### src/rtl/counter_pkg.sv
// rtl/counter_pkg.sv - shared types and sizing helpers for full_counter
//   COUNT_W    : width of the count bus
//   fsm_t      : run-control state encoding
//   calc_div   : clock cycles per count step
//   calc_pre_w : prescaler register width for a given divider
package counter_pkg;

    localparam int COUNT_W = 7;

    typedef enum logic [1:0] {
        IDLE  = 2'd0,
        RUN   = 2'd1,
        PAUSE = 2'd2
    } fsm_t;

    function automatic int calc_div(input int clk_hz, input int tick_hz);
        return clk_hz / tick_hz;
    endfunction

    // A divider of 2 still needs one bit to hold 0..1.
    function automatic int calc_pre_w(input int div);
        return (div > 2) ? $clog2(div) : 1;
    endfunction

endpackage

### src/rtl/btn_cond.sv
// rtl/btn_cond.sv - raw button conditioning: 2-flop sync, optional debounce, rising-edge detect
//   clk       : system clock
//   rst       : synchronous active-high reset
//   btn_raw   : asynchronous active-high button
//   btn_event : one-cycle pulse per accepted press
// Optional debouncer is built when COUNTER_DEBOUNCE_EN is defined.
module btn_cond
    import counter_pkg::*;
#(
    parameter int DEBOUNCE_CYCLES = 1_000_000
) (
    input  logic clk,
    input  logic rst,
    input  logic btn_raw,
    output logic btn_event
);

    logic sync1_q;
    logic sync2_q;
    logic hist_q;
    logic level;

    // Synchronizer and history reset high so a button held through reset
    // cannot look like a fresh press afterwards.
    always_ff @(posedge clk) begin
        if (rst) begin
            sync1_q <= 1'b1;
            sync2_q <= 1'b1;
        end else begin
            sync1_q <= btn_raw;
            sync2_q <= sync1_q;
        end
    end

`ifdef COUNTER_DEBOUNCE_EN
    localparam int DB_W = $clog2(DEBOUNCE_CYCLES + 1);
    localparam logic [DB_W-1:0] DB_LAST = DB_W'(DEBOUNCE_CYCLES - 1);

    logic            deb_q;
    logic [DB_W-1:0] db_cnt_q;

    // The filtered level only follows the synchronized level once it has
    // disagreed for DEBOUNCE_CYCLES consecutive cycles; any agreement in
    // between restarts the count.
    always_ff @(posedge clk) begin
        if (rst) begin
            deb_q    <= 1'b1;
            db_cnt_q <= '0;
        end else if (sync2_q != deb_q) begin
            if (db_cnt_q == DB_LAST) begin
                deb_q    <= sync2_q;
                db_cnt_q <= '0;
            end else begin
                db_cnt_q <= db_cnt_q + 1'b1;
            end
        end else begin
            db_cnt_q <= '0;
        end
    end

    assign level = deb_q;
`else
    logic unused_debounce_cfg;
    assign unused_debounce_cfg = ^DEBOUNCE_CYCLES;
    assign level = sync2_q;
`endif

    always_ff @(posedge clk) begin
        if (rst) begin
            hist_q <= 1'b1;
        end else begin
            hist_q <= level;
        end
    end

    assign btn_event = level & ~hist_q;

endmodule

### src/rtl/full_counter.sv
// rtl/full_counter.sv - mod-(MAX_COUNT+1) up/down counter with start/stop, clear and load
//   clk            : system clock
//   rst            : synchronous active-high reset
//   btn_start_stop : raw button, toggles RUN/PAUSE, starts from IDLE
//   btn_clear      : raw button, returns to IDLE with count 0
//   up_down        : 1 = count up, 0 = count down
//   load_en        : level load strobe
//   load_val       : value to load, saturated to MAX_COUNT
//   state          : current count, 0..MAX_COUNT
//   tick           : one-cycle pulse on each count step
//   running        : high while in RUN
//   wrap           : one-cycle pulse with tick when the count wraps
// Optional button debouncing: define COUNTER_DEBOUNCE_EN.
module full_counter
    import counter_pkg::*;
#(
    parameter int CLK_HZ          = 50_000_000,
    parameter int TICK_HZ         = 1,
    parameter int MAX_COUNT       = 99,
    parameter int DEBOUNCE_CYCLES = 1_000_000
) (
    input  logic               clk,
    input  logic               rst,
    input  logic               btn_start_stop,
    input  logic               btn_clear,
    input  logic               up_down,
    input  logic               load_en,
    input  logic [COUNT_W-1:0] load_val,
    output logic [COUNT_W-1:0] state,
    output logic               tick,
    output logic               running,
    output logic               wrap
);

    localparam int                 DIV      = calc_div(CLK_HZ, TICK_HZ);
    localparam int                 PRE_W    = calc_pre_w(DIV);
    localparam logic [PRE_W-1:0]   PRE_LAST = PRE_W'(DIV - 1);
    localparam logic [COUNT_W-1:0] MAX_C    = COUNT_W'(MAX_COUNT);

    logic ss_event;
    logic clr_event;

    btn_cond #(
        .DEBOUNCE_CYCLES(DEBOUNCE_CYCLES)
    ) u_btn_start_stop (
        .clk      (clk),
        .rst      (rst),
        .btn_raw  (btn_start_stop),
        .btn_event(ss_event)
    );

    btn_cond #(
        .DEBOUNCE_CYCLES(DEBOUNCE_CYCLES)
    ) u_btn_clear (
        .clk      (clk),
        .rst      (rst),
        .btn_raw  (btn_clear),
        .btn_event(clr_event)
    );

    fsm_t               fsm_q;
    fsm_t               fsm_d;
    logic [PRE_W-1:0]   pre_q;
    logic [PRE_W-1:0]   pre_d;
    logic [COUNT_W-1:0] state_d;
    logic [COUNT_W-1:0] load_sat;
    logic [COUNT_W-1:0] step_val;
    logic               at_limit;
    logic               step_en;

    // A step is due at the end of each full prescaler period in RUN; clear
    // and load both pre-empt it in the same cycle.
    assign step_en  = (fsm_q == RUN) && (pre_q == PRE_LAST) && !clr_event && !load_en;
    assign at_limit = up_down ? (state == MAX_C) : (state == '0);
    assign tick     = step_en;
    assign wrap     = step_en && at_limit;

    assign load_sat = (load_val > MAX_C) ? MAX_C : load_val;

    always_comb begin
        step_val = state;
        if (up_down) begin
            step_val = at_limit ? '0 : state + 1'b1;
        end else begin
            step_val = at_limit ? MAX_C : state - 1'b1;
        end
    end

    // Run control. A start/stop press that coincides with a step still lets
    // the step happen; only the state changes.
    always_comb begin
        fsm_d = fsm_q;
        if (clr_event) begin
            fsm_d = IDLE;
        end else if (!load_en && ss_event) begin
            case (fsm_q)
                IDLE:    fsm_d = RUN;
                RUN:     fsm_d = PAUSE;
                PAUSE:   fsm_d = RUN;
                default: fsm_d = IDLE;
            endcase
        end
    end

    // Prescaler holds through PAUSE so a resume finishes the partial period.
    always_comb begin
        pre_d = pre_q;
        if (clr_event || load_en) begin
            pre_d = '0;
        end else begin
            case (fsm_q)
                RUN:     pre_d = step_en ? '0 : pre_q + 1'b1;
                PAUSE:   pre_d = pre_q;
                default: pre_d = '0;
            endcase
        end
    end

    always_comb begin
        state_d = state;
        if (clr_event) begin
            state_d = '0;
        end else if (load_en) begin
            state_d = load_sat;
        end else if (step_en) begin
            state_d = step_val;
        end
    end

    always_ff @(posedge clk) begin
        if (rst) begin
            fsm_q   <= IDLE;
            pre_q   <= '0;
            state   <= '0;
            running <= 1'b0;
        end else begin
            fsm_q   <= fsm_d;
            pre_q   <= pre_d;
            state   <= state_d;
            running <= (fsm_d == RUN);
        end
    end

endmodule

### config.mk
export PLATFORM = asap7
export DESIGN_NAME = full_counter
export DESIGN_NICKNAME = d
export VERILOG_FILES = /design/src/rtl/counter_pkg.sv /design/src/rtl/btn_cond.sv /design/src/rtl/full_counter.sv
export SDC_FILE = /design/constraint.sdc
export NUM_CORES = 1
export LEC_CHECK = 0
export ABC_AREA = 0
export BUFFER_PORTS_ARGS = -buffer_cell BUFx2_ASAP7_75t_R
export CAP_MARGIN = 0
export CORE_UTILIZATION = 60
export CORNER = BC
export DETAILED_ROUTE_END_ITERATION = 8
export PLACE_DENSITY = 0.84
export REMOVE_ABC_BUFFERS = 1
export SLEW_MARGIN = 20
export SYNTH_ARGS = -nofsm -noshare
export SYNTH_HDL_FRONTEND = slang
export SYNTH_SLANG_ARGS = --single-unit
export TNS_END_PERCENT = 20
### constraint.sdc
# times in ps, capacitances in fF
create_clock -name clk -period 356 [get_ports clk]
set_clock_uncertainty 20 [all_clocks]
set_input_delay 35.6 -clock clk [delete_from_list [all_inputs] [get_ports clk]]
set_output_delay 35.6 -clock clk [all_outputs]
set_load 2 [all_outputs]
==> results of run 1 <==
## critical path, cell delays in order, from the launching register on
cell,delay [ps]
DFFHQNx1,55
OR4x1,31
OR5x1,38
NOR2x1,10
AND4x1,38
AND2x2,19
BUFx2,14
## registers in the layout, indices dropped and copies added (netlist names)
name	cells
pre_q	26
running	1
u_btn_clear.sync1_q	1
u_btn_start_stop.sync1_q	1
u_btn_clear.level	1
u_btn_clear.hist_q	1
fsm_q	2
state	7
u_btn_start_stop.hist_q	1
u_btn_start_stop.level	1
## power groups by stage
stage / clock network (mW) / logic, mW / registers, mW
after floorplan: 0 / 0.0395 / 0.194
after detailed placement: 0 / 0.0505 / 0.195
final: 0.0909 / 0.0524 / 0.188
after CTS: 0.0913 / 0.0523 / 0.188
after global placement: 0 / 0.0499 / 0.195
after global routing: 0.0963 / 0.0547 / 0.188
## stage by stage
stage          worst slack [ps]  cells  hold slack, ps    util
5_1_grt                   45.16    403           5.275  0.6664
3_5_place_dp              83.77    388           11.22  0.6481
6_report                  52.26    403           6.161  0.6664
4_1_cts                   52.82    403           4.926  0.6664
2_1_floorplan             93.96    308           10.38       -
3_3_place_gp              86.37    388           10.83  0.6481
## cells in the mapped netlist
library cell | count | area share
AND2x2 | 11 | 0.025
AND3x1 | 15 | 0.034
AND4x1 | 11 | 0.029
AND4x2 | 3 | 0.0091
AND5x1 | 2 | 0.0061
AO21x1 | 20 | 0.046
AO21x2 | 2 | 0.0053
AO22x1 | 3 | 0.010
AO31x2 | 2 | 0.012
AO32x1 | 6 | 0.018
AOI211x1 | 2 | 0.0091
AOI21x1 | 9 | 0.027
BUFx2 | 16 | 0.030
BUFx6f | 1 | 0.0038
DFFHQNx1 | 42 | 0.32
INVx1 | 43 | 0.049
INVx2 | 1 | 0.0015
NAND2x1 | 23 | 0.053
NAND3x1 | 1 | 0.0042
NOR2x1 | 12 | 0.027
NOR3x1 | 1 | 0.0042
OA211x2 | 12 | 0.037
OA21x2 | 18 | 0.048
OA31x2 | 2 | 0.011
OAI21x1 | 6 | 0.018
OR2x2 | 9 | 0.021
OR3x1 | 22 | 0.050
OR4x1 | 19 | 0.051
OR5x1 | 6 | 0.018
XNOR2x2 | 5 | 0.021
## layout make-up
class	instances	area [um2]
Inverter	44	1.939
Tap cell	58	1.691
Timing Repair Buffer	29	2.114
Clock inverter	2	0.1458
Sequential cell	42	12.25
Multi-Input combinational cell	222	22.80
Clock buffer	6	0.4811
Fill cell	331	20.73
## per-layer routing
metal | vias to the layer above | GRT usage | share of wire
M1 | 1195 | - | -
M2 | 1549 | 0.2008 | 0.38
M3 | 175 | 0.1851 | 0.51
M4 | 24 | 0.02013 | 0.083
M5 | 0 | 0.02442 | 0.027
M6 | 0 | 0 | 0
M7 | - | 0 | 0
## worst max path at each step
stage                           end      start  slack, ps  cells after the start
after floorplan           pre_q[21]  pre_q[22]         94                      6
after global placement    pre_q[21]  pre_q[22]         86                      6
after detailed placement  pre_q[21]  pre_q[22]         84                      6
after CTS                      wrap   pre_q[4]         53                      6
after global routing           wrap   pre_q[4]         45                      6
final                          wrap   pre_q[4]         52                      6
## logic make-up after synthesis
family	count (synthesis)
AO/OA/AOI/OAI	82
flip-flops	42
AND/OR/NAND/NOR	135
buffers and inverters	61
XOR/XNOR	5
## timing repair
item,CTS,global route
hold buffers,7,0
endpoints found under the setup margin,0,0
gates resized for setup,0,0
hold endpoints to repair,6,0
## cells in the final DEF (no fill, tap or decap), types with 9 or more instances in the layout
cell	count
DFFHQNx1	42
OR3x1	22
NOR2x1	12
BUFx2	34
AOI21x1	9
NAND2x1	23
INVx1	43
OR4x1	19
OA21x2	18
AND3x1	15
AND4x1	11
OR2x2	9
AO21x1	20
AND2x2	11
OA211x2	12
==> key figures, run 1 <==
Power and ir drop
  – Sw Share: 0.2833
  – Leakage: ~25 nW
  – Net Switching: approximately 0.094 mW
  – Post-layout power: roughly 0.33 mW
  – Clock share of power: 0.274
  – PD cells: between 7000 and 8000 nW/um2
  – Combinational power share: 0.158
  – Worst-case vdd ir drop: just under 2 mV
  – Internal power: 0.2375 mW
  – Seq pwr share: 0.568

Placement
  – Port Buffer Count: 22
  – Routability congestion estimate: 0.5641
  – DP HPWL: between 500 and 600 um
  – Placed Area: between 40 and 50 um2

Drt
  – M4 Routed Length: approximately 59 um
  – Wire length on M3: 367 um
  – Drt initial violations: 47
  – Post-Route WL: around 720 um
  – Residual DRC: 0
  – Drt pass-1 iters: 4
  – Routed Antenna Nets: 0
  – Wl on M2: 269 um
  – Routed vias/inst: approximately 7.3
  – Routed len/inst: ~1.8 um
  – Via count: 2943

Critical path
  – Arrival @ worst endpoint: between 200 and 250 ps
  – Worst Path Max Fanout: 6
  – Reg-to-Reg Start: pre_q[22]
  – Critical Setup Path Class: reg2out
  – Reg2Reg Setup Slack: around 85 ps
  – Critical Path Sink Type: primary output
  – Worst setup SP type: flop
  – Worst-case reg-to-reg path depth: 6
  – Reg2reg end: pre_q[21]
  – Critical path required time: roughly 300 ps

Clocking
  – Clock latency on the worst-skew pair: slightly above 40 ps
  – Clk sinks: 42
  – CTS Buf Count: 5
  – H-tree Lvls: 2
  – TritonCTS clock tree: built
  – Clk buf depth: 2
  – Root Driver: BUFx2
  – Post-CTS Setup Bufs: 0
  – CTS clk-pin slew, worst paths: about 30 ps

Yosys
  – Adder-Cell Fraction of Synth Area: 0
  – Syn Area/Cell: 0.1179 um2
  – Xor/xnor share of the synthesized area: 0.02094
  – Largest family of logic cells by synthesized area: simple AND/OR/NAND/NOR gates
  – Post-synthesis sequential area ratio: 0.3198
  – Simple-Gate Fraction of Synth Area: 0.3319
  – Yosys cell types: 30
  – YS warnings: 1
  – Cell area after synthesis: between 30 and 40 um2
  – Compound-cell area share of the yosys netlist: 0.2425
  – Cells after Synth: roughly 330
  – Yosys reg bits: 42

Hold path
  – Hold path cells: 3
  – Hold endpoint: state[6]
  – Hold crit path type: in2reg
  – Hold path startpoint: load_val[6]

STA
  – RSZ-0062 raised after global routing: no
  – Fin. Hold Viols: 0
  – Slew headroom: 0.5611
  – F_max: 3.292 GHz
  – Max-slew violations: 0
  – Period minus WS final: 303.7 ps
  – Final setup fails: 0
  – Setup TNS: 0 ps
  – Tightest Pin Transition: approximately 140 ps
  – Fin crit share: 0.8532

Floorplan
  – Core ar.: ~62 um2
  – Chip width: ~10 um
  – Die ar.: 99.78 um2
  – Initial Util: 0.6162
  – Num ports: 23
  – Placement Rows: 29
  – Chip height: approximately 10 um

Layout
  – Final Instance Area: 41.42 um2
  – Area Growth Syn to Fin: 8.145%
  – Layout Nets: 357
  – N_diodes: 0
  – Share of cells above drive strength 1: 0.2957

Job
  – Max cap viols: 0

GRT
  – First-pass GRT wire length: roughly 1200 um
  – Vias in the first global route: around 2700
  – Gr usage total: 0.08914
  – Largest net degree at the start of global routing: 30
  – Overflow after GRT: 0

Outcome
  – Status: completed
No activity file was read; power rests on OpenSTA's default activity.
==> run 2: changes to the inputs <==
- BUFFER_PORTS_ARGS: -buffer_cell BUFx2_ASAP7_75t_R -> not set
- DONT_BUFFER_PORTS: not set -> 1
- PLACE_DENSITY: 0.84 -> 0.81
- SKIP_CTS_REPAIR_TIMING: not set -> 1
==> run 2 against run 1 <==
  * Die area did not move
  * Sequential power barely moved
  * Global-route usage fell by 0.55 points
  * Total power rose by 2.0%
  * Design area fell by 1.0%
  * Largest power group unchanged
  * Combinational power fell by 6.5%
  * Hold slack got worse by 4.0 ps
  * Clock power rose by 11%
  * Worst setup slack improved by 1.8 ps
  * Utilization fell by 0.68 points
  * Largest cell class unchanged
  * Register-to-register slack got worse by 11 ps
  * Wire length fell by 2.2%
==> key figures, run 2 (synthesis results as in run 1) <==
Clocking
  – H-tree Lvls: 2 (unchanged)
  – Clk buf depth: 2 (unchanged)
  – Clk sinks: 42 (unchanged)
  – CTS clk-pin slew, worst paths: 36 ps (was 30 ps)
  – TritonCTS clock tree: built (unchanged)
  – Clock latency on the worst-skew pair: 44 ps (was 41 ps)
  – CTS Buf Count: 5 (unchanged)
  – Root Driver: BUFx2 (unchanged)

Drt
  – Via count: 2929 (was 2943)
  – Wl on M2: 258 um (was 269 um)
  – Routed vias/inst: 7.453 (was 7.303)
  – Drt pass-1 iters: 4 (unchanged)
  – Residual DRC: 0 (unchanged)
  – Drt initial violations: 36 (was 47)
  – Wire length on M3: 333 um (was 367 um)
  – Routed len/inst: 1.779 um (was 1.774 um)
  – M4 Routed Length: 82 um (was 59 um)
  – Routed Antenna Nets: 0 (unchanged)
  – Post-Route WL: 699 um (was 715 um)
  – Uppermost routed layer: M5 (unchanged)

Layout
  – Biggest register: pre_q (unchanged)
  – N_diodes: 0 (unchanged)
  – Area Growth Syn to Fin: 7.041% (was 8.145%)
  – Max reg flops: 26 (unchanged)
  – Share of cells above drive strength 1: 0.2746 (was 0.2957)
  – Most frequent cells in the layout: INVx1 (43), DFFHQNx1 (42), BUFx2 (24) (was INVx1 (43), DFFHQNx1 (42), BUFx2 (34))
  – FILL cells: 306 (was 331)
  – Top Registers: pre_q (26), state (7), fsm_q (2) (unchanged)
  – Most common cell after layout, fill and taps aside: INVx1 (unchanged)
  – Layout Nets: 347 (was 357)

STA
  – F_max: 3.312 GHz (was 3.292 GHz)
  – Max-slew violations: 0 (unchanged)
  – Fin. Hold Viols: 0 (unchanged)
  – Tightest Pin Transition: 140.8 ps (was 140.4 ps)
  – Final setup fails: 0 (unchanged)
  – Setup TNS: 0 ps (unchanged)
  – RSZ-0062 raised after global routing: no (unchanged)
  – Period minus WS final: 302.0 ps (was 303.7 ps)
  – Slew headroom: 0.5600 (was 0.5611)
  – Fin crit share: 0.8482 (was 0.8532)

GRT
  – Overflow after GRT: 0 (unchanged)
  – Vias in the first global route: 2470 (was 2703)
  – First-pass GRT wire length: 1092 um (was 1168 um)
  – Gr usage total: 0.08368 (was 0.08914)
  – Largest net degree at the start of global routing: 30 (unchanged)

Floorplan
  – Die ar.: 99.78 um2 (unchanged)
  – Chip width: 9.989 um (unchanged)
  – Chip height: 9.989 um (unchanged)
  – Initial Util: 0.6162 (unchanged)
  – Num ports: 23 (unchanged)
  – Core ar.: 62.15 um2 (unchanged)
  – Placement Rows: 29 (unchanged)

Outcome
  – Status: completed (unchanged)

Hold path
  – Hold crit path type: in2reg (unchanged)

Critical path
  – Arrival @ worst endpoint: 246 ps (was 248 ps)
  – Worst path slowest cell: DFFHQNx1 (unchanged)
  – Critical Setup Path Class: reg2out (unchanged)
  – Worst Path Max Fanout: 6 (unchanged)
  – Critical Path Sink Type: primary output (unchanged)
  – Crit-path max cell delay: 57 ps (was 55 ps)
  – Worst setup SP type: flop (unchanged)
  – Critical path required time: 300 ps (about the same)
  – Crit path cell chain: OR4x1, OR5x1, NOR2x1, AND4x1, AND2x2 (was OR4x1, OR5x1, NOR2x1, AND4x1, AND2x2, BUFx2)

Placement
  – Routability congestion estimate: 0.5616 (was 0.5641)
  – Port Buffer Count: 0 (was 22)
  – DP HPWL: 492.9 um (was 524 um)

Power and ir drop
  – Worst-case vdd ir drop: 2.363 mV (was 1.981 mV)
  – PD cells: 8244 nW/um2 (was 8000 nW/um2)
  – Leakage: 24.90 nW (was 25.29 nW)
  – Post-layout power: 0.3380 mW (was 0.3314 mW)

Job
  – Max cap viols: 0 (unchanged)
-- run 2: power by group --
part           internal [mW]  switching (mW)  leakage, nW
Clock                 0.0286          0.0721        0.513
Sequential             0.181         0.00711         6.71
Combinational         0.0256          0.0234         17.7
Total                  0.235           0.103         24.9
-- run 2: per-layer routing --
metal / track usage / vias to the layer above
M1: - / 1175
M2: 0.1916 / 1521
M3: 0.1655 / 202
M4: 0.02219 / 31
M5: 0.02699 / 0
M6: 0 / 0
M7: 0 / -
-- run 2: critical path, delay by kind of cell (launching register included) --
family | cells | cell delay (ps)
DFF | 1 | 57
and+or+nand+nor | 5 | 144
-- run 2: layout make-up --
type | instances | area [um2] | area share
clock buffer | 5 | 0.3645 | 0.008890
clock inverter | 3 | 0.5686 | 0.01387
inverter | 44 | 1.939 | 0.04730
multi-input combinational | 222 | 22.80 | 0.5562
sequential | 42 | 12.25 | 0.2987
tap | 58 | 1.691 | 0.04125
timing repair buffer | 19 | 1.385 | 0.03378
-- run 2: worst paths after layout --
path,start,cells past startpoint,endpoint,slack (ps)
worst max-delay path,pre_q[4],5,wrap,54
worst min-delay path,load_en,3,state[5],2
worst max register to register,pre_q[22],8,state[6],74
worst min register to register,u_btn_start_stop.sync1_q,1,u_btn_start_stop.level,13
-- run 2: through the flow --
step / worst slack [ps] / util / instances / cell area, um2 / hold WS (ps)
final: 54.05 / 0.6596 / 393 / 41.00 / 2.129
after detailed placement: 84.36 / 0.6223 / 366 / 38.68 / 10.77
after global routing: 46.04 / 0.6596 / 393 / 41.00 / 1.680
after floorplan: 93.96 / - / 308 / 36.99 / 10.38
after CTS: 53.81 / 0.6373 / 374 / 39.61 / -30.28
after global placement: 86.73 / 0.6223 / 366 / 38.68 / 10.72
